File: src/rtl/regfile_write_arbiter.sv
// Register-file write-port arbiter: WB > MDU > DBG, with a pending-write
// scoreboard for in-flight MDU destinations and an MDU anti-starvation hold.
module regfile_write_arbiter #(
  parameter int REG_COUNT      = 32,
  parameter int REG_ADDR_WIDTH = 5,
  parameter int XLEN           = 32,
  parameter int STARVE_LIMIT   = 4
) (
  input  logic                      clk,
  input  logic                      reset,
  input  logic                      wb_we,
  input  logic [REG_ADDR_WIDTH-1:0] wb_rd,
  input  logic [XLEN-1:0]           wb_data,
  output logic                      hold_wb,
  input  logic                      mdu_issue,
  input  logic [REG_ADDR_WIDTH-1:0] mdu_issue_rd,
  input  logic                      mdu_valid,
  input  logic [REG_ADDR_WIDTH-1:0] mdu_rd,
  input  logic [XLEN-1:0]           mdu_data,
  output logic                      mdu_ready,
  input  logic                      dbg_valid,
  input  logic [REG_ADDR_WIDTH-1:0] dbg_rd,
  input  logic [XLEN-1:0]           dbg_data,
  output logic                      dbg_ready,
  input  logic [REG_ADDR_WIDTH-1:0] rs_addr,
  input  logic [REG_ADDR_WIDTH-1:0] rt_addr,
  output logic                      rs_busy,
  output logic                      rt_busy,
  output logic                      rf_we,
  output logic [REG_ADDR_WIDTH-1:0] rf_rd,
  output logic [XLEN-1:0]           rf_data
);

  localparam logic [3:0] LIMIT = 4'(STARVE_LIMIT);

  logic [REG_COUNT-1:0] busy_q, busy_d;
  logic [3:0]           wait_cnt_q, wait_cnt_d;
  logic                 hold_wb_q, hold_wb_d;

  logic wb_active;
  logic mdu_hs;

  assign wb_active = wb_we && (wb_rd != '0);

  // Handshakes are masked during reset so nothing is accepted while it is held.
  assign mdu_ready = !reset && mdu_valid && !wb_active;
  assign dbg_ready = !reset && dbg_valid && !wb_active && !mdu_valid;
  assign mdu_hs    = mdu_valid && mdu_ready;

  always_comb begin
    rf_we   = 1'b0;
    rf_rd   = '0;
    rf_data = '0;
    if (!reset) begin
      if (wb_active) begin
        rf_we   = 1'b1;
        rf_rd   = wb_rd;
        rf_data = wb_data;
      end else if (mdu_valid) begin
        rf_we   = (mdu_rd != '0);
        rf_rd   = mdu_rd;
        rf_data = mdu_data;
      end else if (dbg_valid) begin
        rf_we   = (dbg_rd != '0);
        rf_rd   = dbg_rd;
        rf_data = dbg_data;
      end
    end
  end

  // Per-register scoreboard update; a same-edge issue wins over a completion.
  assign busy_d[0] = 1'b0;
  generate
    for (genvar gi = 1; gi < REG_COUNT; gi++) begin : g_busy
      logic set_b, clr_b;
      assign set_b      = mdu_issue && (mdu_issue_rd == REG_ADDR_WIDTH'(gi));
      assign clr_b      = mdu_hs && (mdu_rd == REG_ADDR_WIDTH'(gi));
      assign busy_d[gi] = set_b || (busy_q[gi] && !clr_b);
    end
  endgenerate

  always_comb begin
    wait_cnt_d = 4'd0;
    hold_wb_d  = 1'b0;
    if (mdu_valid && !mdu_ready) begin
      wait_cnt_d = (wait_cnt_q >= LIMIT) ? LIMIT : wait_cnt_q + 4'd1;
      hold_wb_d  = hold_wb_q || (wait_cnt_d == LIMIT);
    end
  end

  always_ff @(posedge clk or posedge reset) begin
    if (reset) begin
      busy_q     <= '0;
      wait_cnt_q <= 4'd0;
      hold_wb_q  <= 1'b0;
    end else begin
      busy_q     <= busy_d;
      wait_cnt_q <= wait_cnt_d;
      hold_wb_q  <= hold_wb_d;
    end
  end

  assign hold_wb = hold_wb_q;
  assign rs_busy = !reset && busy_q[rs_addr];
  assign rt_busy = !reset && busy_q[rt_addr];

endmodule

File: config.mk
export PLATFORM = asap7
export DESIGN_NAME = regfile_write_arbiter
export DESIGN_NICKNAME = d
export VERILOG_FILES = /design/src/rtl/regfile_write_arbiter.sv
export SDC_FILE = /design/constraint.sdc
export NUM_CORES = 1
export LEC_CHECK = 0
export BUFFER_PORTS_ARGS = -buffer_cell BUFx2_ASAP7_75t_R
export CELL_PAD_IN_SITES_DETAIL_PLACEMENT = 0
export CELL_PAD_IN_SITES_GLOBAL_PLACEMENT = 1
export CORE_ASPECT_RATIO = 0.5
export CORE_MARGIN = 1.5
export CORE_UTILIZATION = 36
export CORNER = BC
export DETAILED_ROUTE_END_ITERATION = 12
export HOLD_SLACK_MARGIN = 8.0
export PLACE_DENSITY = 0.81
export SYNTH_ARGS = -nofsm -noshare
export SYNTH_HDL_FRONTEND = slang
export SYNTH_SLANG_ARGS = --single-unit
File: constraint.sdc
# times in ps, capacitances in fF
create_clock -name clk -period 240 [get_ports clk]
set_clock_uncertainty 5 [all_clocks]
set_input_delay 24 -clock clk [delete_from_list [all_inputs] [get_ports clk]]
set_output_delay 24 -clock clk [all_outputs]
set_load 1 [all_outputs]
==> results of run 1 <==
kinds of logic after synthesis:
group,synth area share [%]
and+or+nand+nor,20.37
AOI/OAI and AO/OA,42.96
DFF,27.63
other,0.09107
buffers and inverters,8.956
cells in the mapped netlist (4+ instances only):
master / n / area [µm²]
OR4x1_ASAP7_75t_R: 5 / 0.5103
BUFx3_ASAP7_75t_R: 6 / 0.5249
AO32x1_ASAP7_75t_R: 13 / 1.516
AND3x1_ASAP7_75t_R: 13 / 1.137
AO221x1_ASAP7_75t_R: 26 / 3.791
BUFx6f_ASAP7_75t_R: 4 / 0.5832
AO21x1_ASAP7_75t_R: 43 / 3.762
DFFASRHQNx1_ASAP7_75t_R: 35 / 13.27
AO21x2_ASAP7_75t_R: 4 / 0.4082
BUFx2_ASAP7_75t_R: 20 / 1.458
AND4x1_ASAP7_75t_R: 8 / 0.8165
NAND2x1_ASAP7_75t_R: 33 / 2.887
AND2x2_ASAP7_75t_R: 12 / 1.050
INVx1_ASAP7_75t_R: 37 / 1.618
OAI21x1_ASAP7_75t_R: 29 / 3.383
OR3x1_ASAP7_75t_R: 14 / 1.225
OA211x2_ASAP7_75t_R: 48 / 5.599
AOI21x1_ASAP7_75t_R: 4 / 0.4666
OA21x2_ASAP7_75t_R: 12 / 1.225
NOR2x1_ASAP7_75t_R: 6 / 0.5249
state kept, by name, summed over array words and instances, names as in the netlist:
register	flops
wait_cnt_q	3
busy_q	31
hold_wb	1
metrics by stage:
| step | setup slack, ps | instances |
|---|---|---|
| after detailed placement | 22.82 | 633 |
| after CTS | -6.264 | 646 |
| final | -8.458 | 649 |
| after global placement | 24.17 | 633 |
| after floorplan | 49.89 | 424 |
| after global routing | -13.91 | 649 |
timing repair:
| item | in CTS | in global routing |
|---|---|---|
| resized for setup | 2 | 0 |
| setup buffers | 2 | 0 |
| endpoints found under the hold margin | 2 | 1 |
| pin swaps | 3 | 3 |
| setup endpoints to repair | 2 | 2 |
| hold buffers | 4 | 3 |
worst max-delay path, stage by stage, from the launching register on:
cell                     delay (ps)
DFFASRHQNx1_ASAP7_75t_R          52
NAND2x1_ASAP7_75t_R               8
OA211x2_ASAP7_75t_R              28
OR3x1_ASAP7_75t_R                20
OA211x2_ASAP7_75t_R              25
OR3x1_ASAP7_75t_R                19
AND3x1_ASAP7_75t_R               13
BUFx3_ASAP7_75t_R                13
how the worst max path moves through the flow:
stage                        endpoint  slack [ps]
after floorplan           rf_data[17]          50
after global placement        rt_busy          24
after detailed placement      rt_busy          23
after CTS                     rt_busy          -6
after global routing          rt_busy         -14
final                         rt_busy          -8
power by group:
part,internal [mW],switching (mW),total [mW]
sequential,0.230,0.0295,0.260
combinational,0.166,0.140,0.306
clock,0.0964,0.0696,0.166
total,0.493,0.239,0.732
layout make-up:
| cell class | instances | area (µm²) | share of cell area (%) |
|---|---|---|---|
| tie cells | 35 | 1.531 | 2.407 |
| inverters | 37 | 1.618 | 2.545 |
| well taps | 58 | 1.691 | 2.659 |
| flip-flops and latches | 35 | 13.27 | 20.86 |
| clock buffers | 7 | 0.9185 | 1.444 |
| repair buffers | 191 | 14.16 | 22.26 |
| multi-input cells | 286 | 30.41 | 47.82 |
layer usage:
layer | part of all wire, % | vias up
M1 | - | 1848
M5 | 7.2 | 2
M4 | 18 | 96
M7 | 0 | -
M6 | 0 | 0
M2 | 36 | 2577
M3 | 39 | 418
==> out/metrics.json, run 1 <==
{
  "run_status": {
    "outcome": "finished, violations left",
    "failed_checks": "setup timing"
  },
  "global_routing": {
    "first_global_vias": 4446,
    "grtUsageTotal_pct": 8.712,
    "grt.m4_usage_pct": 6.272,
    "grt-busiest-layer": "M2",
    "global_route_wire_length_before_repair_um": 2384,
    "grt_start_max_net_pins": 47,
    "grt_util_m2_pct": 18.81,
    "globalRoutem3Util_pct": 13.96,
    "globalRoute.totalOverflow": 0
  },
  "cells_and_area": {
    "final_common_cell": "BUFx2_ASAP7_75t_R",
    "stdcell_area_um2": 63.60,
    "area_growth_pct": 32.42,
    "commonest_cells_after_routing_fill_and_taps_aside": "BUFx2_ASAP7_75t_R, OA211x2_ASAP7_75t_R, AO21x1_ASAP7_75t_R",
    "final_layout_size_suffix_gt1_share_pct": 47.55,
    "nFillCells": 732,
    "insertedDiodeCount": 0,
    "final_nets": 723,
    "postLayoutCoreUtil_pct": 49.81
  },
  "floorplan": {
    "initial_core_util_pct": 37.61,
    "core_area_um2": 127.7,
    "row_count": 29,
    "num_io_pins": 175,
    "die_h_um": 11.17,
    "dieWidth_um": 19.33,
    "dieArea_um2": 215.9
  },
  "hold_path": {
    "min_path_type": "input pin to flip-flop",
    "hold_depth": 3,
    "holdCritStartpoint": "mdu_issue_rd[2]",
    "worstHoldEndpoint": "busy_q[15]$_DFF_PP0_"
  },
  "critical_path": {
    "worstReg2RegStart": "wait_cnt_q[0]$_DFF_PP0_",
    "timing.critical_path.fanout_max": 3,
    "worst_setup_path_startpoint": "busy_q[7]$_DFF_PP0_",
    "reg2reg_slack_ps": 128,
    "worst_ep_required_time_ps": 211,
    "r2r-end": "wait_cnt_q[1]$_DFF_PP0_",
    "endpoint_kind": "primary output",
    "crit_arrival_ps": 219,
    "reg2regPathDepth": 2,
    "worstSetupStartpointType": "flip-flop",
    "criticalPathCategory": "flip-flop to primary output"
  },
  "detailed_routing": {
    "detailed_route_iter0_violations": 149,
    "drc_errors": 0,
    "route.layer.m2.wl_um": 574,
    "routedWlPerCell_um": 2.476,
    "routed_via_density": 7.613,
    "dr_wl_m3_um": 632,
    "drt-total-wl_um": 1607,
    "detailroute.wirelength.m4_um": 282,
    "detail_route.first_pass.iterations": 4,
    "via_count": 4941,
    "antenna_left": 0
  },
  "logic_synthesis": {
    "synthDistinctLibCells": 33,
    "synth-warning-count": 1,
    "synth_area_per_inst_um2": 0.1231,
    "most_used_flip_flop_cell_after_synthesis": "DFFASRHQNx1_ASAP7_75t_R",
    "synth_seq_cells": 35,
    "syn_area_um2": 48.03,
    "sequential_to_total_area_share_from_yosys_stat_pct": 27.63,
    "post_synth_inst_count": 390,
    "async_reset_ff_share_pct": 100.0
  },
  "timing": {
    "slew_violations": 0,
    "total_negative_setup_slacks_ps": -15.51,
    "finalSetupViolations": 2,
    "hold_vio_cnt_final": 0,
    "max_slew_margin_pct": 74.90,
    "max_freq_mhz": 4025,
    "rsz0062_at_grt": "true",
    "layout_min_cycle_time_ps": 248.5,
    "worstMarginPinSlew_ps": 80.32,
    "timing.final.crit_share_pct": 103.5,
    "timing.hold.ws_ps": 8.927,
    "setup_ws_ps": -8.458
  },
  "job": {
    "cap_violations": 0
  },
  "pwr": {
    "power-per-cell-area_nw_per_um2": 11510,
    "ir_drop_mv": 2.983,
    "leakage_nw": 34.68,
    "total_power_mw": 0.7320
  },
  "clock_network": {
    "tritoncts_num_sinks": 35,
    "cts_tree": "done",
    "clockRootBuffer": "BUFx4_ASAP7_75t_R",
    "numCtsBuffers": 5,
    "ctsHtreeMaxLevel": 2,
    "clk-insertion-delay-late_ps": 40,
    "path_clk_slew_ps": 16,
    "clock_path_buffers": 2
  },
  "place": {
    "numPortBuffers": 174,
    "place_hpwl_um": 1325,
    "detailed_place.area_um2": 61.97,
    "routabilityCongestion": 0.6053
  }
}
(Power assumes the default switching activity.)
==> inputs of run 2 (changes only) <==
- BUFFER_PORTS_ARGS: -buffer_cell BUFx2_ASAP7_75t_R -> not set
- CORE_UTILIZATION: 36 -> 45
- DONT_BUFFER_PORTS: not set -> 1
- PLACE_DENSITY: 0.81 -> 0.78
==> run 2 against run 1 <==
The flow now finishes without violations. Via count shrank 11%. Wire length down 5.9%. First-iteration DRC count is 16% higher. Flip-flop and latch count unchanged. Clock power is 2% lower. Global-route usage grew 0.82 points. Non-clock buffer count shrank 161. Die area fell by 16%. Critical path depth decreased by 1. Hold slack got worse by 0.73 ps. Sequential power barely moved. Cell count shrank 26%. Critical endpoint unchanged.
==> out/metrics.json, run 2 (synthesis results as in run 1) <==
{
  "hold_path": {
    "min_path_type": "input pin to flip-flop",
    "holdCritStartpoint": "mdu_rd[4]",
    "hold_depth": 3,
    "worstHoldEndpoint": "busy_q[20]$_DFF_PP0_"
  },
  "detailed_routing": {
    "drt-total-wl_um": 1512,
    "routedWlPerCell_um": 3.130,
    "detail_route.first_pass.iterations": 4,
    "detailed_route_iter0_violations": 173,
    "antenna_left": 0,
    "routed_via_density": 9.114,
    "via_count": 4402,
    "drc_errors": 0
  },
  "critical_path": {
    "worst_path_largest_cell_delay_ps": 51,
    "reg2regPathDepth": 3,
    "worst_ep_required_time_ps": 211,
    "worst_path_max_delay_cell": "DFFASRHQNx1_ASAP7_75t_R",
    "endpoint_kind": "primary output",
    "r2r-end": "wait_cnt_q[1]$_DFF_PP0_",
    "timing.critical_path.fanout_max": 3,
    "crit_arrival_ps": 206,
    "worstSetupStartpointType": "flip-flop",
    "crit_path_cell_trace": "NAND2x1, OA211x2, OR3x1, OA211x2, OR3x1, AND3x1",
    "reg2reg_slack_ps": 115,
    "worstReg2RegStart": "wait_cnt_q[0]$_DFF_PP0_",
    "criticalPathCategory": "flip-flop to primary output"
  },
  "place": {
    "detailed_place.area_um2": 48.70,
    "numPortBuffers": 0,
    "routabilityCongestion": 0.6285,
    "place_hpwl_um": 1235,
    "placement.setup.worst_slack_ps": 29.59
  },
  "cells_and_area": {
    "area_growth_pct": 7.254,
    "largest_reg_flops": 31,
    "max_flop_register": "busy_q",
    "postLayoutCoreUtil_pct": 50.33,
    "final_layout_size_suffix_gt1_share_pct": 28.07,
    "final_common_cell": "OA211x2_ASAP7_75t_R",
    "insertedDiodeCount": 0,
    "stdcell_area_um2": 51.51,
    "final_nets": 562,
    "commonest_cells_after_routing_fill_and_taps_aside": "OA211x2_ASAP7_75t_R, AO21x1_ASAP7_75t_R, INVx1_ASAP7_75t_R"
  },
  "pwr": {
    "power-per-cell-area_nw_per_um2": 12590,
    "total_power_mw": 0.6484,
    "leakage_nw": 27.52,
    "ir_drop_mv": 2.607
  },
  "global_routing": {
    "global_route_wire_length_before_repair_um": 2205,
    "globalRoute.totalOverflow": 0,
    "first_global_vias": 3944,
    "grt_util_m2_pct": 18.69,
    "grtUsageTotal_pct": 9.531,
    "grt-busiest-layer": "M2",
    "grt.m4_usage_pct": 7.317,
    "grt_start_max_net_pins": 46,
    "globalRoutem3Util_pct": 17.02
  },
  "timing": {
    "total_negative_setup_slacks_ps": 0,
    "timing.final.crit_share_pct": 97.72,
    "slew_violations": 0,
    "max_slew_margin_pct": 73.05,
    "rsz0062_at_grt": "false",
    "worstMarginPinSlew_ps": 86.25,
    "finalSetupViolations": 0,
    "max_freq_mhz": 4264,
    "hold_vio_cnt_final": 0,
    "layout_min_cycle_time_ps": 234.5,
    "setup_ws_ps": 5.481
  },
  "clock_network": {
    "clock_path_buffers": 2,
    "tritoncts_num_sinks": 35,
    "cts_repair_resize_count": 0,
    "clk-insertion-delay-late_ps": 41,
    "path_clk_slew_ps": 16,
    "numCtsBuffers": 5,
    "ctsHtreeMaxLevel": 2,
    "clockRootBuffer": "BUFx4_ASAP7_75t_R",
    "cts_tree": "done"
  },
  "floorplan": {
    "initial_core_util_pct": 46.92,
    "core_area_um2": 102.4,
    "num_io_pins": 175,
    "dieArea_um2": 181.5,
    "dieWidth_um": 17.61,
    "die_h_um": 10.31,
    "row_count": 26
  },
  "job": {
    "cap_violations": 0
  },
  "run_status": {
    "outcome": "complete, no violations"
  }
}
[run 2: changes by cell type in the layout (fill, tap and decap cells not counted), sizes merged]
cell | previous run | this run
BUF | 198 | 38
[run 2: routing by layer]
layer  part of all wire [%]  wire, µm
M7                        0         0
M2                       32       486
M5                      6.8       103
M3                       42       640
M4                       19       282
M6                        0         0
[run 2: worst max path at each step]
stage	startpoint	endpoint	slack, ps	depth (start not counted)
after floorplan	wb_rd[0]	rf_data[17]	50	6
after global placement	wb_rd[0]	busy_q[15]$_DFF_PP0_	33	6
after detailed placement	wb_rd[0]	busy_q[15]$_DFF_PP0_	30	6
after CTS	busy_q[7]$_DFF_PP0_	rt_busy	3	6
after global routing	busy_q[6]$_DFF_PP0_	rt_busy	0.1	6
final	busy_q[6]$_DFF_PP0_	rt_busy	5	6
[run 2: cell type report]
cell class | count | area (µm²)
clock buffer | 8 | 0.8894
fill | 511 | 50.84
inverter | 37 | 1.618
multi-input combinational | 286 | 30.41
sequential | 35 | 13.27
tap | 52 | 1.516
tie | 35 | 1.531
timing repair buffer | 30 | 2.274
[run 2: report_power, final]
part | internal (mW) | total, mW | switching, mW
Combinational | 0.119 | 0.228 | 0.109
Sequential | 0.230 | 0.258 | 0.0282
Clock | 0.0884 | 0.162 | 0.0733
Total | 0.438 | 0.648 | 0.211
[run 2: stage by stage]
stage          hold WS (ps)  cells
6_report              8.196    483
5_1_grt               8.112    483
4_1_cts               8.291    481
3_5_place_dp          22.95    449
3_3_place_gp          22.55    449
2_1_floorplan         23.54    424
[run 2: repair_timing]
item	in CTS	in global routing
setup buffers	0	2
setup endpoints to repair	0	2
hold buffers	24	0
endpoints found under the hold margin	35	0
[run 2: worst max-delay path: cells and delay by family (launching register included)]
family / cells / cell delay (ps)
flip-flops: 1 / 51
AND/OR/NAND/NOR: 4 / 62
AO/OA/AOI/OAI: 2 / 50
==> inputs of run 3 (changes only) <==
- CTS_BUF_LIST: not set -> BUFx16f_ASAP7_75t_R
==> run 3 against run 2 <==
Sequential share of layout area increased by 0.095 points. Cell count shrank 2.9%. Total power increased by 18%.
==> out/metrics.json, run 3 (synthesis results as in run 1) <==
{
  "run_status": {
    "outcome": "complete, no violations"
  },
  "cells_and_area": {
    "nFillCells": 495,
    "commonest_cells_after_routing_fill_and_taps_aside": "OA211x2_ASAP7_75t_R, AO21x1_ASAP7_75t_R, INVx1_ASAP7_75t_R",
    "stdcell_area_um2": 51.32,
    "final_common_cell": "OA211x2_ASAP7_75t_R",
    "max_flop_register": "busy_q",
    "largest_reg_flops": 31,
    "area_growth_pct": 6.860,
    "final_nets": 548,
    "insertedDiodeCount": 0,
    "final_layout_size_suffix_gt1_share_pct": 25.18
  },
  "global_routing": {
    "first_global_vias": 3888,
    "grt_start_max_net_pins": 46,
    "globalRoute.totalOverflow": 0,
    "global_route_wire_length_before_repair_um": 2183,
    "grt-busiest-layer": "M2",
    "grt_util_m2_pct": 18.38,
    "grt.m4_usage_pct": 7.404,
    "grtUsageTotal_pct": 9.450,
    "globalRoutem3Util_pct": 16.89
  },
  "hold_path": {
    "min_path_type": "input pin to flip-flop"
  },
  "floorplan": {
    "num_io_pins": 175,
    "core_area_um2": 102.4,
    "dieArea_um2": 181.5,
    "dieWidth_um": 17.61,
    "initial_core_util_pct": 46.92,
    "die_h_um": 10.31,
    "row_count": 26
  },
  "timing": {
    "worstMarginPinSlew_ps": 87.42,
    "rsz0062_at_grt": "false",
    "layout_min_cycle_time_ps": 225.1,
    "hold_vio_cnt_final": 0,
    "max_freq_mhz": 4442,
    "max_slew_margin_pct": 72.68,
    "timing.final.crit_share_pct": 93.80,
    "slew_violations": 0,
    "finalSetupViolations": 0,
    "total_negative_setup_slacks_ps": 0
  },
  "place": {
    "routabilityCongestion": 0.6285,
    "detailed_place.area_um2": 48.70,
    "numPortBuffers": 0,
    "place_hpwl_um": 1235
  },
  "detailed_routing": {
    "antenna_left": 0,
    "drt-total-wl_um": 1498,
    "drc_errors": 0,
    "routedWlPerCell_um": 3.194,
    "detail_route.first_pass.iterations": 4,
    "detailed_route_iter0_violations": 207,
    "via_count": 4363,
    "routed_via_density": 9.303
  },
  "job": {
    "cap_violations": 0
  },
  "pwr": {
    "ir_drop_mv": 4.150,
    "leakage_nw": 27.58,
    "power-per-cell-area_nw_per_um2": 14860
  },
  "critical_path": {
    "worstSetupStartpointType": "flip-flop",
    "crit_arrival_ps": 196,
    "endpoint_kind": "primary output",
    "criticalPathCategory": "flip-flop to primary output",
    "worst_ep_required_time_ps": 211,
    "timing.critical_path.fanout_max": 3
  },
  "clock_network": {
    "path_clk_slew_ps": 8,
    "cts_tree": "done",
    "tritoncts_num_sinks": 35,
    "ctsHtreeMaxLevel": 2,
    "clock_path_buffers": 2,
    "clk-insertion-delay-late_ps": 31,
    "numCtsBuffers": 5,
    "clockRootBuffer": "BUFx16f_ASAP7_75t_R"
  }
}
==> run 3: cell types whose count changed in the layout (fill, tap and decap cells not counted) <==
cell / previous run / this run
BUFx12_ASAP7_75t_R: 1 / 0
BUFx16f_ASAP7_75t_R: 0 / 5
BUFx4_ASAP7_75t_R: 5 / 0
BUFx3_ASAP7_75t_R: 6 / 4
INVx2_ASAP7_75t_R: 0 / 1
INVx1_ASAP7_75t_R: 37 / 39
BUFx2_ASAP7_75t_R: 26 / 12
==> run 3: final cells by class <==
type                            count  area, µm²  share of cell area (%)
Clock buffer                        5      1.604                   3.125
Clock inverter                      3     0.1458                  0.2841
Inverter                           37      1.618                   3.153
Multi-Input combinational cell    286      30.41                   59.26
Sequential cell                    35      13.27                   25.85
Tap cell                           52      1.516                   2.955
Tie cell                           35      1.531                   2.983
Timing Repair Buffer               16      1.225                   2.386
==> run 3: per-stage QoR <==
step / cells / hold WS (ps) / setup WS, ps / utilization, % / power [mW]
6_report: 469 / 8.298 / 14.88 / 50.14 / 0.7629
5_1_grt: 469 / 8.592 / 9.796 / 50.14 / 0.7812
4_1_cts: 469 / 8.009 / 14.69 / 50.14 / 0.7606
3_5_place_dp: 449 / 22.95 / 29.59 / 47.58 / 0.4717
3_3_place_gp: 449 / 22.55 / 33.38 / 47.58 / 0.4683
2_1_floorplan: 424 / 23.54 / 49.89 / - / 0.4707
==> run 3: path summary, 6_finish.rpt <==
check | startpoint | end | slack (ps) | cells after the start
setup / recovery | busy_q[7]$_DFF_PP0_ | rt_busy | 15 | 6
hold / removal | mdu_issue_rd[1] | busy_q[7]$_DFF_PP0_ | 8 | 2
setup reg to reg | wait_cnt_q[0]$_DFF_PP0_ | wait_cnt_q[1]$_DFF_PP0_ | 116 | 3
hold reg to reg | hold_wb$_DFF_PP0_ | hold_wb$_DFF_PP0_ | 35 | 1
max in group asynchronous | reset | busy_q[29]$_DFF_PP0_ | 164 | 2
min in group asynchronous | reset | busy_q[18]$_DFF_PP0_ | 30 | 2
==> run 3: critical path, cell delays in order, from the launching register on <==
cell,delay [ps]
DFFASRHQNx1_ASAP7_75t_R,51
NAND2x1_ASAP7_75t_R,8
OA211x2_ASAP7_75t_R,25
OR3x1_ASAP7_75t_R,20
OA211x2_ASAP7_75t_R,25
OR3x1_ASAP7_75t_R,20
AND3x1_ASAP7_75t_R,14
==> run 3: where the power goes <==
| group | internal [mW] | switching (mW) | total, mW |
|---|---|---|---|
| logic | 0.112 | 0.104 | 0.217 |
| registers | 0.232 | 0.0286 | 0.261 |
| clock network | 0.192 | 0.0929 | 0.285 |
==> run 3: routing by layer <==
metal / up-vias / wire [µm]
M7: - / 0
M6: 0 / 0
M5: 0 / 105
M4: 97 / 285
M3: 448 / 633
M2: 2319 / 474
M1: 1499 / -
==> run 3: what timing repair did <==
action | in CTS | in global routing
setup buffers | 0 | 0
hold buffers | 12 | 0
gates resized for setup | 0 | 0
endpoints found under the hold margin | 26 | 0
